### src/rtl/led_pkg.sv
// Shared types and default timing for the LED strip serial transmitter.
package led_pkg;

  localparam int PIXEL_W  = 24;
  localparam int BRIGHT_W = 3;

  localparam int NUM_LEDS_DEF  = 10;
  localparam int T0H_DEF       = 20;
  localparam int T1H_DEF       = 40;
  localparam int T_BIT_DEF     = 63;
  localparam int RESET_CYC_DEF = 2800;

  typedef logic [PIXEL_W-1:0] pixel_t;
  typedef pixel_t [NUM_LEDS_DEF-1:0] strip_t;

  typedef enum logic [1:0] {
    S_IDLE,
    S_BIT_HI,
    S_BIT_LO,
    S_LATCH
  } tx_state_e;

  function automatic int max2(input int a, input int b);
    return (a > b) ? a : b;
  endfunction

endpackage

### src/rtl/led_strip_tx_brightness_scaler.sv
// Combinational brightness scaling of one RGB pixel, returned in GRB wire order.
module brightness_scaler
  import led_pkg::*;
(
  input  pixel_t              pixel,
  input  logic [BRIGHT_W-1:0] brightness,
  output pixel_t              grb
);

  logic [3:0]  factor;
  logic [23:0] scaled;

  assign factor = {1'b0, brightness} + 4'd1;

  // Channel gi: 0 = B, 1 = G, 2 = R; keep product bits [10:3], truncating.
  generate
    for (genvar gi = 0; gi < 3; gi++) begin : g_chan
      logic [10:0] prod;
      assign prod = {3'b000, pixel[gi*8 +: 8]} * {7'b0000000, factor};
      assign scaled[gi*8 +: 8] = prod[10:3];
    end
  endgenerate

  assign grb = {scaled[15:8], scaled[23:16], scaled[7:0]};

endmodule

### src/rtl/led_strip_tx.sv
// WS2812-style single-wire transmitter: snapshots a strip frame, scales it and
// streams it MSB-first in GRB order, followed by a latch gap.
module led_strip_tx
  import led_pkg::*;
#(
  parameter int NUM_LEDS  = NUM_LEDS_DEF,
  parameter int T0H       = T0H_DEF,
  parameter int T1H       = T1H_DEF,
  parameter int T_BIT     = T_BIT_DEF,
  parameter int RESET_CYC = RESET_CYC_DEF
) (
  input  logic                           clk,
  input  logic                           rst_n,
  input  logic [NUM_LEDS-1:0][23:0]      strip,
  input  logic [BRIGHT_W-1:0]            brightness,
  input  logic                           start,
  output logic                           busy,
  output logic                           done,
  output logic                           dout
);

  localparam int CYC_W = $clog2(max2(T_BIT, RESET_CYC) + 1);
  localparam int PIX_W = (NUM_LEDS > 1) ? $clog2(NUM_LEDS) : 1;

  localparam logic [CYC_W-1:0] T0H_LAST   = CYC_W'(T0H - 1);
  localparam logic [CYC_W-1:0] T1H_LAST   = CYC_W'(T1H - 1);
  localparam logic [CYC_W-1:0] T_BIT_LAST = CYC_W'(T_BIT - 1);
  localparam logic [CYC_W-1:0] RST_LAST   = CYC_W'(RESET_CYC - 1);
  localparam logic [PIX_W-1:0] PIX_LAST   = PIX_W'(NUM_LEDS - 1);

  tx_state_e                  state_q, state_d;
  logic [CYC_W-1:0]           cyc_q, cyc_d;
  logic [4:0]                 bit_q, bit_d;
  logic [PIX_W-1:0]           pix_q, pix_d;
  logic [NUM_LEDS-1:0][23:0]  snap_q, snap_d;
  logic [BRIGHT_W-1:0]        bright_q, bright_d;
  logic                       busy_q, busy_d;
  logic                       done_q, done_d;
  logic                       dout_q, dout_d;

  pixel_t grb_cur;
  logic   bit_val;

  brightness_scaler u_scaler (
    .pixel      (snap_q[pix_q]),
    .brightness (bright_q),
    .grb        (grb_cur)
  );

  assign bit_val = grb_cur[bit_q];

  always_comb begin
    state_d  = state_q;
    cyc_d    = cyc_q;
    bit_d    = bit_q;
    pix_d    = pix_q;
    snap_d   = snap_q;
    bright_d = bright_q;
    busy_d   = busy_q;
    done_d   = 1'b0;

    case (state_q)
      S_IDLE: begin
        if (start) begin
          snap_d   = strip;
          bright_d = brightness;
          cyc_d    = '0;
          bit_d    = 5'd23;
          pix_d    = '0;
          busy_d   = 1'b1;
          state_d  = S_BIT_HI;
        end
      end

      S_BIT_HI: begin
        cyc_d = cyc_q + CYC_W'(1);
        if (cyc_q == (bit_val ? T1H_LAST : T0H_LAST)) begin
          state_d = S_BIT_LO;
        end
      end

      // The cycle counter runs across both halves so the bit totals T_BIT.
      S_BIT_LO: begin
        if (cyc_q == T_BIT_LAST) begin
          cyc_d = '0;
          if (bit_q == 5'd0) begin
            if (pix_q == PIX_LAST) begin
              state_d = S_LATCH;
            end else begin
              pix_d   = pix_q + PIX_W'(1);
              bit_d   = 5'd23;
              state_d = S_BIT_HI;
            end
          end else begin
            bit_d   = bit_q - 5'd1;
            state_d = S_BIT_HI;
          end
        end else begin
          cyc_d = cyc_q + CYC_W'(1);
        end
      end

      S_LATCH: begin
        if (cyc_q == RST_LAST) begin
          cyc_d   = '0;
          busy_d  = 1'b0;
          done_d  = 1'b1;
          state_d = S_IDLE;
        end else begin
          cyc_d = cyc_q + CYC_W'(1);
        end
      end

      default: state_d = S_IDLE;
    endcase

    // Registered from the next state so dout lines up with the phase it encodes.
    dout_d = (state_d == S_BIT_HI);
  end

  always_ff @(posedge clk or negedge rst_n) begin
    if (!rst_n) begin
      state_q  <= S_IDLE;
      cyc_q    <= '0;
      bit_q    <= '0;
      pix_q    <= '0;
      snap_q   <= '0;
      bright_q <= '0;
      busy_q   <= 1'b0;
      done_q   <= 1'b0;
      dout_q   <= 1'b0;
    end else begin
      state_q  <= state_d;
      cyc_q    <= cyc_d;
      bit_q    <= bit_d;
      pix_q    <= pix_d;
      snap_q   <= snap_d;
      bright_q <= bright_d;
      busy_q   <= busy_d;
      done_q   <= done_d;
      dout_q   <= dout_d;
    end
  end

  assign busy = busy_q;
  assign done = done_q;
  assign dout = dout_q;

endmodule

### config.mk
export PLATFORM = asap7
export DESIGN_NAME = led_strip_tx
export DESIGN_NICKNAME = d
export VERILOG_FILES = /design/src/rtl/led_pkg.sv /design/src/rtl/led_strip_tx_brightness_scaler.sv /design/src/rtl/led_strip_tx.sv
export SDC_FILE = /design/constraint.sdc
export NUM_CORES = 1
export LEC_CHECK = 0
export BUFFER_PORTS_ARGS = -buffer_cell BUFx4_ASAP7_75t_R
export CAP_MARGIN = 0
export CELL_PAD_IN_SITES_DETAIL_PLACEMENT = 1
export CELL_PAD_IN_SITES_GLOBAL_PLACEMENT = 1
export CORE_ASPECT_RATIO = 2
export CORE_MARGIN = 0.5
export CORE_UTILIZATION = 40
export CORNER = WC
export CTS_CLUSTER_DIAMETER = 5
export DETAILED_ROUTE_END_ITERATION = 10
export PLACE_DENSITY = 0.7
export SYNTH_ARGS = -nofsm -noshare
export SYNTH_HDL_FRONTEND = slang
export SYNTH_SLANG_ARGS = --single-unit
### constraint.sdc
# times in ps, capacitances in fF
create_clock -name clk -period 1473 [get_ports clk]
set_clock_uncertainty 15 [all_clocks]
set_input_delay 73.65 -clock clk [delete_from_list [all_inputs] [get_ports clk]]
set_output_delay 73.65 -clock clk [all_outputs]
set_load 1 [all_outputs]
; ---- Word level (Yosys, flattened, before mapping)
; Cells that the tools add are included.
; Widths: inputs -> output; s select.
[op_classes]
n_addsub = 4
n_mul = 3
n_lt_le_gt_ge = 2
n_eq_ne = 14
n_mux = 31
reduce_logical = 8
[op_table]
columns = cell, count
row1 = $bmux 24 s4, 1
row2 = $pmux 12 s4, 1
row3 = $mux 12, 3
row4 = $mul 8x4->11, 3
row5 = $mux 24, 1
row6 = $mux 5, 4
row7 = $mux 4, 4
row8 = $add 12x1->12 const B, 1
row9 = $eq 12x12->1 const B, 1
row10 = $eq 12x6->1, 1
row11 = $eq 12x6->1 const B, 1
row12 = $mux 2, 6
row13 = $ne 2x2->1 const B, 5
row14 = $pmux 5 s2, 1
row15 = $pmux 2 s4, 1
row16 = $pmux 4 s2, 1
row17 = $lt 5x6->1 const B, 1
row18 = $mux 6, 1
row19 = $bmux 1 s5, 1
row20 = $logic_not 5->1, 1
row21 = $lt 4x5->1 const B, 1
row22 = $mux 1, 5
row23 = $reduce_and 5->1, 1
row24 = $sub 5x1->5 const B, 1
row25 = 12 further kinds, 15
[totals]
regBits = 269
in_bits = 246
out_inout_bits = 3
word_cells = 80

; ---- Longest topological paths before layout
; Gate-level depths: netlist of the first run.
[logic_depth]
depth_word = 10
depth_mapped = 29
ltp_nobuf = 24

; ---- Hierarchy
; A second synthesis of the first run with hierarchy kept.
[unflattened]
cells_unflattened = 1835
area_unflattened_um2 = 246.941
[modules_own_cells]
columns = module, instances, cells_per_inst, area_each_um2
row1 = led_strip_tx, 1, 1437, 204.791
row2 = brightness_scaler, 1, 398, 42.151

; ---- Least setup slack after synthesis of the first run
; Ideal clock, no wire load.
[synth_path]
path_type = flip-flop to flip-flop
from = reg pix_q[0]
to = reg state_q[1]
setup_time_ps = 35.7
arrival_ps = 1360.8
required_ps = 1422.3
setup_slack_ps = 61.5
stages_incl_launch_ff = 29
cell_sequence = DFFASRHQNx1 -> BUFx6f -> BUFx12f -> BUFx2 -> BUFx2 -> BUFx2 -> NOR2x1 -> AO21x1 -> AO32x1 -> BUFx2 -> NAND2x1 -> XNOR2x2 -> FAx1 -> INVx1 -> FAx1 -> FAx1 -> INVx1 -> MAJx2 -> MAJx2 -> MAJx2 -> AND2x2 -> OA211x2 -> OR3x1 -> OA31x2 -> OA21x2 -> AO211x2 -> OR5x1 -> NAND2x1 -> AO221x1
[synth_between]
elab_chain_cells = 9
[synth_lines]
columns = item, line_no
row1 = from (decl), led_strip_tx.sv:34  ; logic [PIX_W-1:0] pix_q, pix_d;
row2 = from (signal assigned), led_strip_tx.sv:136  ; pix_q <= pix_d;
row3 = $bmux 24 s4, led_strip_tx.sv:45  ; .pixel (snap_q[pix_q]),
row4 = $mux 24 (implied by the code), led_strip_tx.sv:45
row5 = $mul 8x4->11, led_strip_tx_brightness_scaler.sv:19  ; assign prod = {3'b000, pixel[gi*8 +: 8]} * {7'b0000000, factor};
row6 = $bmux 1 s5, led_strip_tx.sv:50  ; assign bit_val = grb_cur[bit_q];
row7 = $mux 1 (implied by the code), led_strip_tx.sv:50
row8 = $mux 6, led_strip_tx.sv:77  ; if (cyc_q == (bit_val ? T1H_LAST : T0H_LAST)) begin
row9 = $eq 12x6->1, led_strip_tx.sv:77
row10 = $mux 2, led_strip_tx.sv:77
row11 = $pmux 2 s4 (*), led_strip_tx.sv:62  ; case (state_q)
row12 = net state_d[1], led_strip_tx.sv:31  ; tx_state_e state_q, state_d;
row13 = to (signal assigned), led_strip_tx.sv:133  ; state_q <= state_d;
row14 = to (decl), led_strip_tx.sv:31
; The timed path passes the listed nets; every way through them passes the cells marked *. The select of a mux whose other input is x is not followed.
; A chain may end at the register's enable or synchronous reset.

; ---- Final worst setup path of the first run
[layout_path]
from = reg pix_q[1]
to = reg state_q[1]
; Same word-level chain as after synthesis.

==> impl_metrics.yaml, run 1 <==
worst_setup_path:
  crit_arrival_ps: 1509
  endpoint_kind: "register"
  crit_path_start_kind: "register"
  cp_max_fo: 73
  critical_path_class: "reg -> reg"
  crit_required_ps: 1553
synth:
  synth_cell_types: 45
  yosysTopAreaCell: "DFFASRHQNx1"
  yosys_register_bits: 269
  avgSynthCellArea_um2: 0.138
  yosys_most_used_dff: "DFFASRHQNx1"
  synthCells: 1728
  yosys-top-cells-area: "DFFASRHQNx1, AO21x1, NOR2x1, AND2x2, NAND2x1"
  yosysSeqAreaShare: 0.427
  synth_most_common_cell: "AO21x1"
  synth_area_um2: 239
  ys_warn_count: 1
  synth_top_area_frac: 0.427
  ys_top_cells_by_count: "AO21x1, DFFASRHQNx1, NOR2x1, AND2x2, INVx1"
  synthArstFlopShare: 1.00
layout:
  drive_gt1_frac: 0.421
  diodes: 0
  final_nets: 2838
  fin_area_um2: 316
  syn2layout_area_growth_pct: 32.5
  finalNonFillerCells: 2843
  nFillCells: 4186
grt:
  overflow: 0
  first_global_vias: 19460
  grt_usage: 0.127
  grt_pass1_wl_mm: 10.5
  grt_max_degree: 94
clock_tree:
  cts_root_buffer: "BUFx8"
  path_clk_slew_ps: 21
  cts_buffers: 27
  cts_tree: "done"
  clock_latency_ps: 141
  h-tree-depth: 1
  cts.sinks: 269
  post_cts.repair.setup_buffers: 0
  cts_buffer_depth: 3
timing:
  rsz0062_at_grt: "false"
  fin_setup_tns_ps: 0
  hold_violations: 0
  fmax_mhz: 700
  worst-slew-pin-transition_ps: 281
  slew_viol_final: 0
  fin_crit_sh: 0.970
  relSlewSlack: 0.122
  min_period_ps: 1429
  finalSetupViolCount: 0
drt:
  wl_m3_mm: 3.89
  routed_via_density: 6.82
  dr_wl_m4_um: 436
  wirelength_mm: 6.83
  drcViolationCount: 0
  drtIter0Drc: 534
  routedWlPerCell_um: 2.40
  wl_m2_mm: 2.33
  vias: 19399
  firstDrtPassIters: 4
  drtAntennaViolNets: 0
place:
  dp_hpwl_mm: 4.83
  dp_cells: 2406
  io_buffers: 248
  gp_congestion: 0.592
  postPlaceCellArea_um2: 277
floorplanning:
  core-area_um2: 591
  chipWidth_um: 18.3
  core.rowCount: 127
  start_util: 0.404
  die_y_um: 35.5
  top_level_ports: 249
  dieArea_um2: 650
power:
  ir_worst_vdd_mv: 1.69
  leakagePower_nw: 3210
  power_density_nw_per_um2: 4400
outcome:
  outcome: "finished, final reports clean"
hold_path:
  hold_class: "in -> reg"
run:
  max-cap-violations: 0
-- layout make-up --
cell class	count	area, µm²	share of cell area
Multi-Input combinational cell	1204	121	0.384
Sequential cell	269	102	0.322
Timing Repair Buffer	670	57.0	0.180
Tie cell	269	11.8	0.0372
Clock buffer	33	8.92	0.0282
Tap cell	254	7.41	0.0234
Inverter	130	5.73	0.0181
Clock inverter	14	2.19	0.00691
-- routing by layer --
metal,part of all wire,vias up,global-route usage
M1,-,7216,-
M2,0.34,11033,0.263
M3,0.57,988,0.308
M4,0.064,160,0.0166
M5,0.024,2,0.0219
M6,0,0,0
M7,0,-,0
-- stage by stage --
| stage | util | worst slack (ps) | hold WS [ps] | power [mW] |
|---|---|---|---|---|
| floorplan | - | 61.5 | 30.4 | 1.08 |
| detailed placement | 0.468 | 75.9 | 69.5 | 1.19 |
| global placement | 0.468 | 101 | 68.6 | 1.18 |
| finish | 0.536 | 43.8 | 10.4 | 1.39 |
| global route | 0.536 | 2.11 | 3.27 | 1.44 |
| CTS | 0.536 | 59.9 | 3.30 | 1.39 |
-- critical path, stage by stage, from the launching register on --
cell	delay, ps
DFFASRHQNx1	97
BUFx6f	74
BUFx2	88
NAND2x1	21
OA211x2	55
OR3x1	52
AO32x1	75
NAND2x1	31
XNOR2x2	63
FAx1	92
INVx1	30
FAx1	52
FAx1	46
INVx1	34
MAJx2	47
MAJx2	53
MAJx2	56
AND2x2	38
OA21x2	36
AOI211x1	26
OAI21x1	19
AO221x1	53
AO211x2	41
OR5x1	81
NAND2x1	25
AO221x1	43
-- layout by cell type (no fill, tap or decap), drive strengths merged, types with 9 or more instances in the layout --
cell type  instances
AND2             164
AND3              39
AND4              12
AO21             301
AO22              15
AO221             12
AO32              24
BUF              703
DFFASRHQN        269
FA                21
INV              141
MAJ               24
NAND2            121
NOR2             182
OA21              30
OA211             86
OAI21             15
OR2                9
OR3               52
TIEHI            269
XNOR2             39
-- logic make-up (layout without fill, tap and decap cells) --
family,count (synthesis),in the layout,synth area share
AND/OR/NAND/NOR,595,595,0.222
AO/OA/AOI/OAI,519,519,0.225
flip-flops,269,269,0.427
buffers and inverters,254,847,0.0643
adder cells (fa/ha/maj),45,45,0.0312
XOR/XNOR,45,45,0.0304
other,1,269,0.000183
-- repair_timing --
item                       4_1_cts  5_1_grt
setup endpoints to repair        0        1
hold endpoints to repair       305        0
hold buffers                   391        0
-- sequential cells by signal, indices dropped and copies added, names as in the netlist --
name / flops
cyc_q: 12
bright_q: 3
dout: 1
pix_q: 4
busy: 1
done: 1
snap_q: 240
state_q: 2
bit_q: 5
-- where the power goes --
| part | switching [mW] | leakage (nW) | internal [mW] |
|---|---|---|---|
| sequential | 0.0577 | 621 | 0.279 |
| combinational | 0.428 | 2370 | 0.442 |
| clock | 0.0755 | 221 | 0.105 |
| total | 0.561 | 3210 | 0.826 |
-- final timing paths --
| check | start | endpoint | slack (ps) | cells after the start |
|---|---|---|---|---|
| max in group asynchronous | rst_n | snap_q[95] | 1316 | 4 |
| min | strip[171] | snap_q[171] | 10 | 4 |
| max | pix_q[1] | state_q[1] | 44 | 25 |
| min reg2reg | busy | busy | 69 | 1 |
| min in group asynchronous | rst_n | snap_q[212] | 11 | 4 |
| max reg2reg | pix_q[1] | state_q[1] | 44 | 25 |
Power figures use the tool's default switching activity.
==> inputs of run 2 (changes only) <==
--- a/config.mk
+++ b/config.mk
@@ -15,7 +15,10 @@
 export CORNER = WC
 export CTS_CLUSTER_DIAMETER = 5
 export DETAILED_ROUTE_END_ITERATION = 10
+export HOLD_SLACK_MARGIN = 5.0
 export PLACE_DENSITY = 0.7
 export SYNTH_ARGS = -nofsm -noshare
 export SYNTH_HDL_FRONTEND = slang
+export SYNTH_HIERARCHICAL = 1
+export SYNTH_MINIMUM_KEEP_SIZE = 0
 export SYNTH_SLANG_ARGS = --single-unit
==> run 2 against run 1 <==
Compared with the run above: sequential cell count unchanged; sequential share of layout area down 1.8 points; setup slack better by 42 ps; largest cell class unchanged.
==> impl_metrics.yaml, run 2 <==
outcome:
  outcome: "finished, final reports clean"
layout:
  final_nets: 3051
  top_register: "snap_q"
  multi_input_area_um2: 126
  nFillCells: 4438
  largest_reg_flops: 240
  final_common_cell: "BUFx2"
  fin_area_um2: 335
  largestRegisters: "snap_q x240, cyc_q x12, bit_q x5"
  diodes: 0
  syn2layout_area_growth_pct: 35.6
  drive_gt1_frac: 0.454
  finalNonFillerCells: 3064
  seqCellArea_um2: 102
  postLayoutCoreUtil: 0.549
  final_cell_mix: "BUFx2, AO21x1, DFFASRHQNx1, TIEHIx1, BUFx4"
power:
  p_comb_frac: 0.585
  power.switching_mw: 0.513
  ir_worst_vdd_mv: 1.35
  leakagePower_nw: 3520
  power_frac_clock: 0.148
  swShare: 0.400
  power_mw: 1.28
  p_int_mw: 0.767
  seq_power_share: 0.267
  power_density_nw_per_um2: 3830
timing:
  fin_setup_tns_ps: 0
  fin_crit_sh: 0.942
  relSlewSlack: 0.144
  hold_ws_ps: 11.7
  finalSetupViolCount: 0
  slew_viol_final: 0
  min_period_ps: 1387
  rsz0062_at_grt: "false"
  fmax_mhz: 721
  postLayoutSetupSlackWorst_ps: 85.7
  worst-slew-pin-transition_ps: 274
  hold_violations: 0
clock_tree:
  cts_tree: "done"
  cts_buffers: 27
  cts.sinks: 269
  cts_buffer_depth: 3
  path_clk_slew_ps: 20
  h-tree-depth: 1
  post_cts.repair.setup_buffers: 0
  clock_latency_ps: 144
  cts_hold_buf: 502
  cts_root_buffer: "BUFx8"
floorplanning:
  core.rowCount: 129
  top_level_ports: 249
  die_y_um: 36.1
  core-area_um2: 609
  start_util: 0.405
  dieArea_um2: 671
  chipWidth_um: 18.6
grt:
  overflow: 0
  first_global_vias: 20701
  grt_usage: 0.138
  grt_max_degree: 101
  grt_pass1_wl_mm: 11.6
worst_setup_path:
  crit_path_start_kind: "register"
  endpoint_kind: "register"
  crit_required_ps: 1582
  path_cells: "BUFx6f, BUFx3, NAND2x1, OA211x2, OR3x1, AO33x2, OR2x2, OA211x2, NOR2x1, AO221x1, FAx1, NOR2x1, OA211x2, OA31x2, OAI21x1, OR3x1, AO22x2, AND2x2, AO21x1, AOI211x1, OA21x2, OR4x1, OA211x2, OA21x2"
  crit_path_top_delay_cell: "FAx1"
  cpPeakStageDelay_ps: 152
  crit_arrival_ps: 1496
  cp_max_fo: 32
  critical_path_class: "reg -> reg"
  cp_common_cell: "OA211x2"
drt:
  wirelength_mm: 7.71
  firstDrtPassIters: 4
  routedWlPerCell_um: 2.52
  wl_m3_mm: 4.34
  vias: 21214
  drtIter0Drc: 635
  dr_wl_m4_um: 554
  drtAntennaViolNets: 0
  drcViolationCount: 0
  routed_via_density: 6.92
  wl_m2_mm: 2.56
synth:
  yosys-top-cells-area: "DFFASRHQNx1, AO21x1, NAND2x1, NOR2x1, OA211x2"
  yosysSeqAreaShare: 0.413
  yosys_register_bits: 269
  synth_most_common_cell: "AO21x1"
  yosysTopAreaCell: "DFFASRHQNx1"
  synth_area_um2: 247
  synth_top_area_frac: 0.413
  ys_top_cells_by_count: "AO21x1, DFFASRHQNx1, NAND2x1, INVx1, NOR2x1"
  synth_cell_types: 43
  avgSynthCellArea_um2: 0.135
  synthCells: 1835
  yosys_most_used_dff: "DFFASRHQNx1"
  synthArstFlopShare: 1.00
  ys_warn_count: 33
place:
  dp_cells: 2489
  postPlaceCellArea_um2: 283
  place_ws_ps: 104
  io_buffers: 248
  dp_hpwl_mm: 5.19
  gp_congestion: 0.593
hold_path:
  hold_class: "in -> reg"
run:
  max-cap-violations: 0
## run 2: cells by family (layout without fill, tap and decap cells)
kind of cell,after synthesis,after routing,share of synthesized area
other,1,269,0.000177
AOI/OAI and AO/OA,521,521,0.219
and+or+nand+nor,635,635,0.232
DFF,269,269,0.413
adders and majority gates,51,51,0.0330
xor gates and xnor gates,40,40,0.0261
buffers and inverters,318,1021,0.0776
## run 2: area by class of cell
type,instances,area share
sequential,269,0.305
tap,258,0.0225
tie,269,0.0351
timing repair buffer,804,0.201
clock inverter,20,0.0128
inverter,167,0.0223
multi-input combinational,1247,0.376
clock buffer,30,0.0259
## run 2: worst max-delay path, delay by kind of cell, from the launching register on
family | cells | cell delay [ps]
AOI/OAI and AO/OA | 13 | 616
adders and majority gates | 1 | 152
buffers and inverters | 2 | 144
DFF | 1 | 92
and+or+nand+nor | 8 | 327
## run 2: power groups by stage
stage	Sequential (mW)	Clock, mW	Combinational (mW)
2_1_floorplan	0.327	0	0.627
4_1_cts	0.342	0.192	0.740
3_5_place_dp	0.344	0	0.701
3_3_place_gp	0.344	0	0.690
6_report	0.343	0.190	0.750
5_1_grt	0.347	0.198	0.783
## run 2: worst paths after layout
kind                               end  slack (ps)  cells after the start       from
max                               dout          86                     24   pix_q[0]
min                         snap_q[57]          12                      4  strip[57]
max reg2reg                       dout          86                     24   pix_q[0]
min reg2reg                   bit_q[4]          83                      1   bit_q[4]
max in group asynchronous   snap_q[45]        1179                      5      rst_n
min in group asynchronous  snap_q[106]          13                      4      rst_n
## run 2: layer usage
metal | up-vias | track usage | part of all wire
M1 | 7774 | - | -
M2 | 11958 | 0.286 | 0.33
M3 | 1313 | 0.329 | 0.56
M4 | 167 | 0.0176 | 0.072
M5 | 2 | 0.0284 | 0.033
M6 | 0 | 0 | 0
M7 | - | 0 | 0
==> inputs of run 3 (changes only) <==
==> constraint.sdc (replaced) <==
# times in ps, capacitances in fF
create_clock -name clk -period 1690 [get_ports clk]
set_clock_uncertainty 15 [all_clocks]
set_input_delay 84.5 -clock clk [delete_from_list [all_inputs] [get_ports clk]]
set_output_delay 84.5 -clock clk [all_outputs]
set_load 1 [all_outputs]
==> run 3 against run 2 <==
Compared with the run above: non-clock buffer count shrank 139; final cell count shrank 4.5%; wire length shrank 4.4%; count of clock-buffer cells in the layout grew 7.
==> impl_metrics.yaml, run 3 (synthesis results as in run 2) <==
worst_setup_path:
  cp_max_fo: 61
  crit_path_start_kind: "register"
  endpoint_kind: "register"
  crit_arrival_ps: 1538
  crit_required_ps: 1804
  critical_path_class: "reg -> reg"
timing:
  hold_ws_ps: 13.7
  fin_crit_sh: 0.842
  hold_violations: 0
  min_period_ps: 1423
  relSlewSlack: 0.0475
  worst-slew-pin-transition_ps: 305
  finalSetupViolCount: 0
  fmax_mhz: 703
  slew_viol_final: 0
  fin_setup_tns_ps: 0
  rsz0062_at_grt: "false"
clock_tree:
  cts_hold_buf: 391
  h-tree-depth: 1
  cts_buffer_depth: 3
  post_cts.repair.setup_buffers: 0
  cts_root_buffer: "BUFx8"
  path_clk_slew_ps: 20
  clock_latency_ps: 142
  cts.sinks: 269
  cts_buffers: 27
  cts_tree: "done"
floorplanning:
  chipWidth_um: 18.6
  dieArea_um2: 671
  top_level_ports: 249
  die_y_um: 36.1
  start_util: 0.405
  core-area_um2: 609
  core.rowCount: 129
outcome:
  outcome: "finished, final reports clean"
grt:
  grt_pass1_wl_mm: 11.2
  first_global_vias: 20030
  grt_usage: 0.133
  overflow: 0
  grt_max_degree: 104
power:
  power_mw: 1.09
  ir_worst_vdd_mv: 1.21
  power_density_nw_per_um2: 3370
  p_comb_frac: 0.577
  swShare: 0.395
  power_frac_clock: 0.150
  seq_power_share: 0.273
  p_int_mw: 0.655
  power.switching_mw: 0.429
  leakagePower_nw: 3350
layout:
  largestRegisters: "snap_q x240, cyc_q x12, bit_q x5"
  finalNonFillerCells: 2925
  largest_reg_flops: 240
  final_common_cell: "BUFx2"
  syn2layout_area_growth_pct: 30.7
  final_nets: 2912
  drive_gt1_frac: 0.426
  diodes: 0
  nFillCells: 4311
  top_register: "snap_q"
  final_cell_mix: "BUFx2, AO21x1, DFFASRHQNx1, TIEHIx1, BUFx4"
drt:
  routed_via_density: 6.99
  firstDrtPassIters: 5
  wl_m2_mm: 2.49
  wirelength_mm: 7.37
  wl_m3_mm: 4.13
  drtAntennaViolNets: 0
  drtIter0Drc: 687
  routedWlPerCell_um: 2.52
  vias: 20441
  drcViolationCount: 0
  dr_wl_m4_um: 513
hold_path:
  hold_class: "in -> async"
run:
  max-cap-violations: 0
place:
  gp_congestion: 0.613
  dp_cells: 2484
  io_buffers: 248
  dp_hpwl_mm: 5.08
run 3: final cells by class:
type / count / area, µm² / share of cell area
repair buffers: 665 / 56.6 / 0.175
clock buffers: 37 / 9.52 / 0.0295
clock inverters: 13 / 2.04 / 0.00633
multi-input cells: 1247 / 126 / 0.390
inverters: 167 / 7.48 / 0.0232
well taps: 258 / 7.52 / 0.0233
tie cells: 269 / 11.8 / 0.0365
flip-flops and latches: 269 / 102 / 0.316
run 3: worst max-delay path: stages, from the launching register on:
cell	delay, ps
DFFASRHQNx1	144
BUFx6f	88
NAND2x1	24
OA211x2	61
OR3x1	47
AO33x2	86
MAJx2	57
INVx1	14
AO21x1	28
AO221x1	46
FAx1	69
INVx1	30
FAx1	53
INVx1	36
FAx1	57
MAJx2	58
MAJx2	40
MAJx2	36
INVx1	15
MAJx2	42
XOR2x2	50
NAND2x1	13
AO33x2	70
OA21x2	43
OR4x1	69
OA211x2	63
OA21x2	38
run 3: final timing paths:
| kind | endpoint | slack, ps | startpoint | cells past startpoint |
|---|---|---|---|---|
| max | dout | 267 | pix_q[0] | 26 |
| min | snap_q[103] | 14 | rst_n | 4 |
| max reg2reg | dout | 267 | pix_q[0] | 26 |
| min reg2reg | bit_q[4] | 86 | bit_q[4] | 1 |
| max in group asynchronous | snap_q[20] | 1237 | rst_n | 6 |
| min in group clk | snap_q[86] | 21 | strip[86] | 4 |
run 3: power groups by stage:
stage	sequential, mW	clock, mW	combinational [mW]
2_1_floorplan	0.285	0	0.546
3_3_place_gp	0.298	0	0.601
3_5_place_dp	0.299	0	0.608
4_1_cts	0.297	0.165	0.622
5_1_grt	0.301	0.170	0.656
6_report	0.297	0.163	0.627
run 3: layer usage:
layer  GRT usage  vias to the layer above  part of all wire
M1             -                     7497                 -
M2         0.279                    11576              0.34
M3         0.312                     1189              0.56
M4        0.0174                      177             0.070
M5        0.0305                        2             0.033
M6             0                        0                 0
M7             0                        -                 0
run 3: per-stage QoR:
stage	utilization	setup WS (ps)	cell area (µm²)
6_report	0.529	267	323
3_5_place_dp	0.464	279	282
3_3_place_gp	0.464	292	282
2_1_floorplan	-	374	259
5_1_grt	0.529	218	323
4_1_cts	0.529	270	323
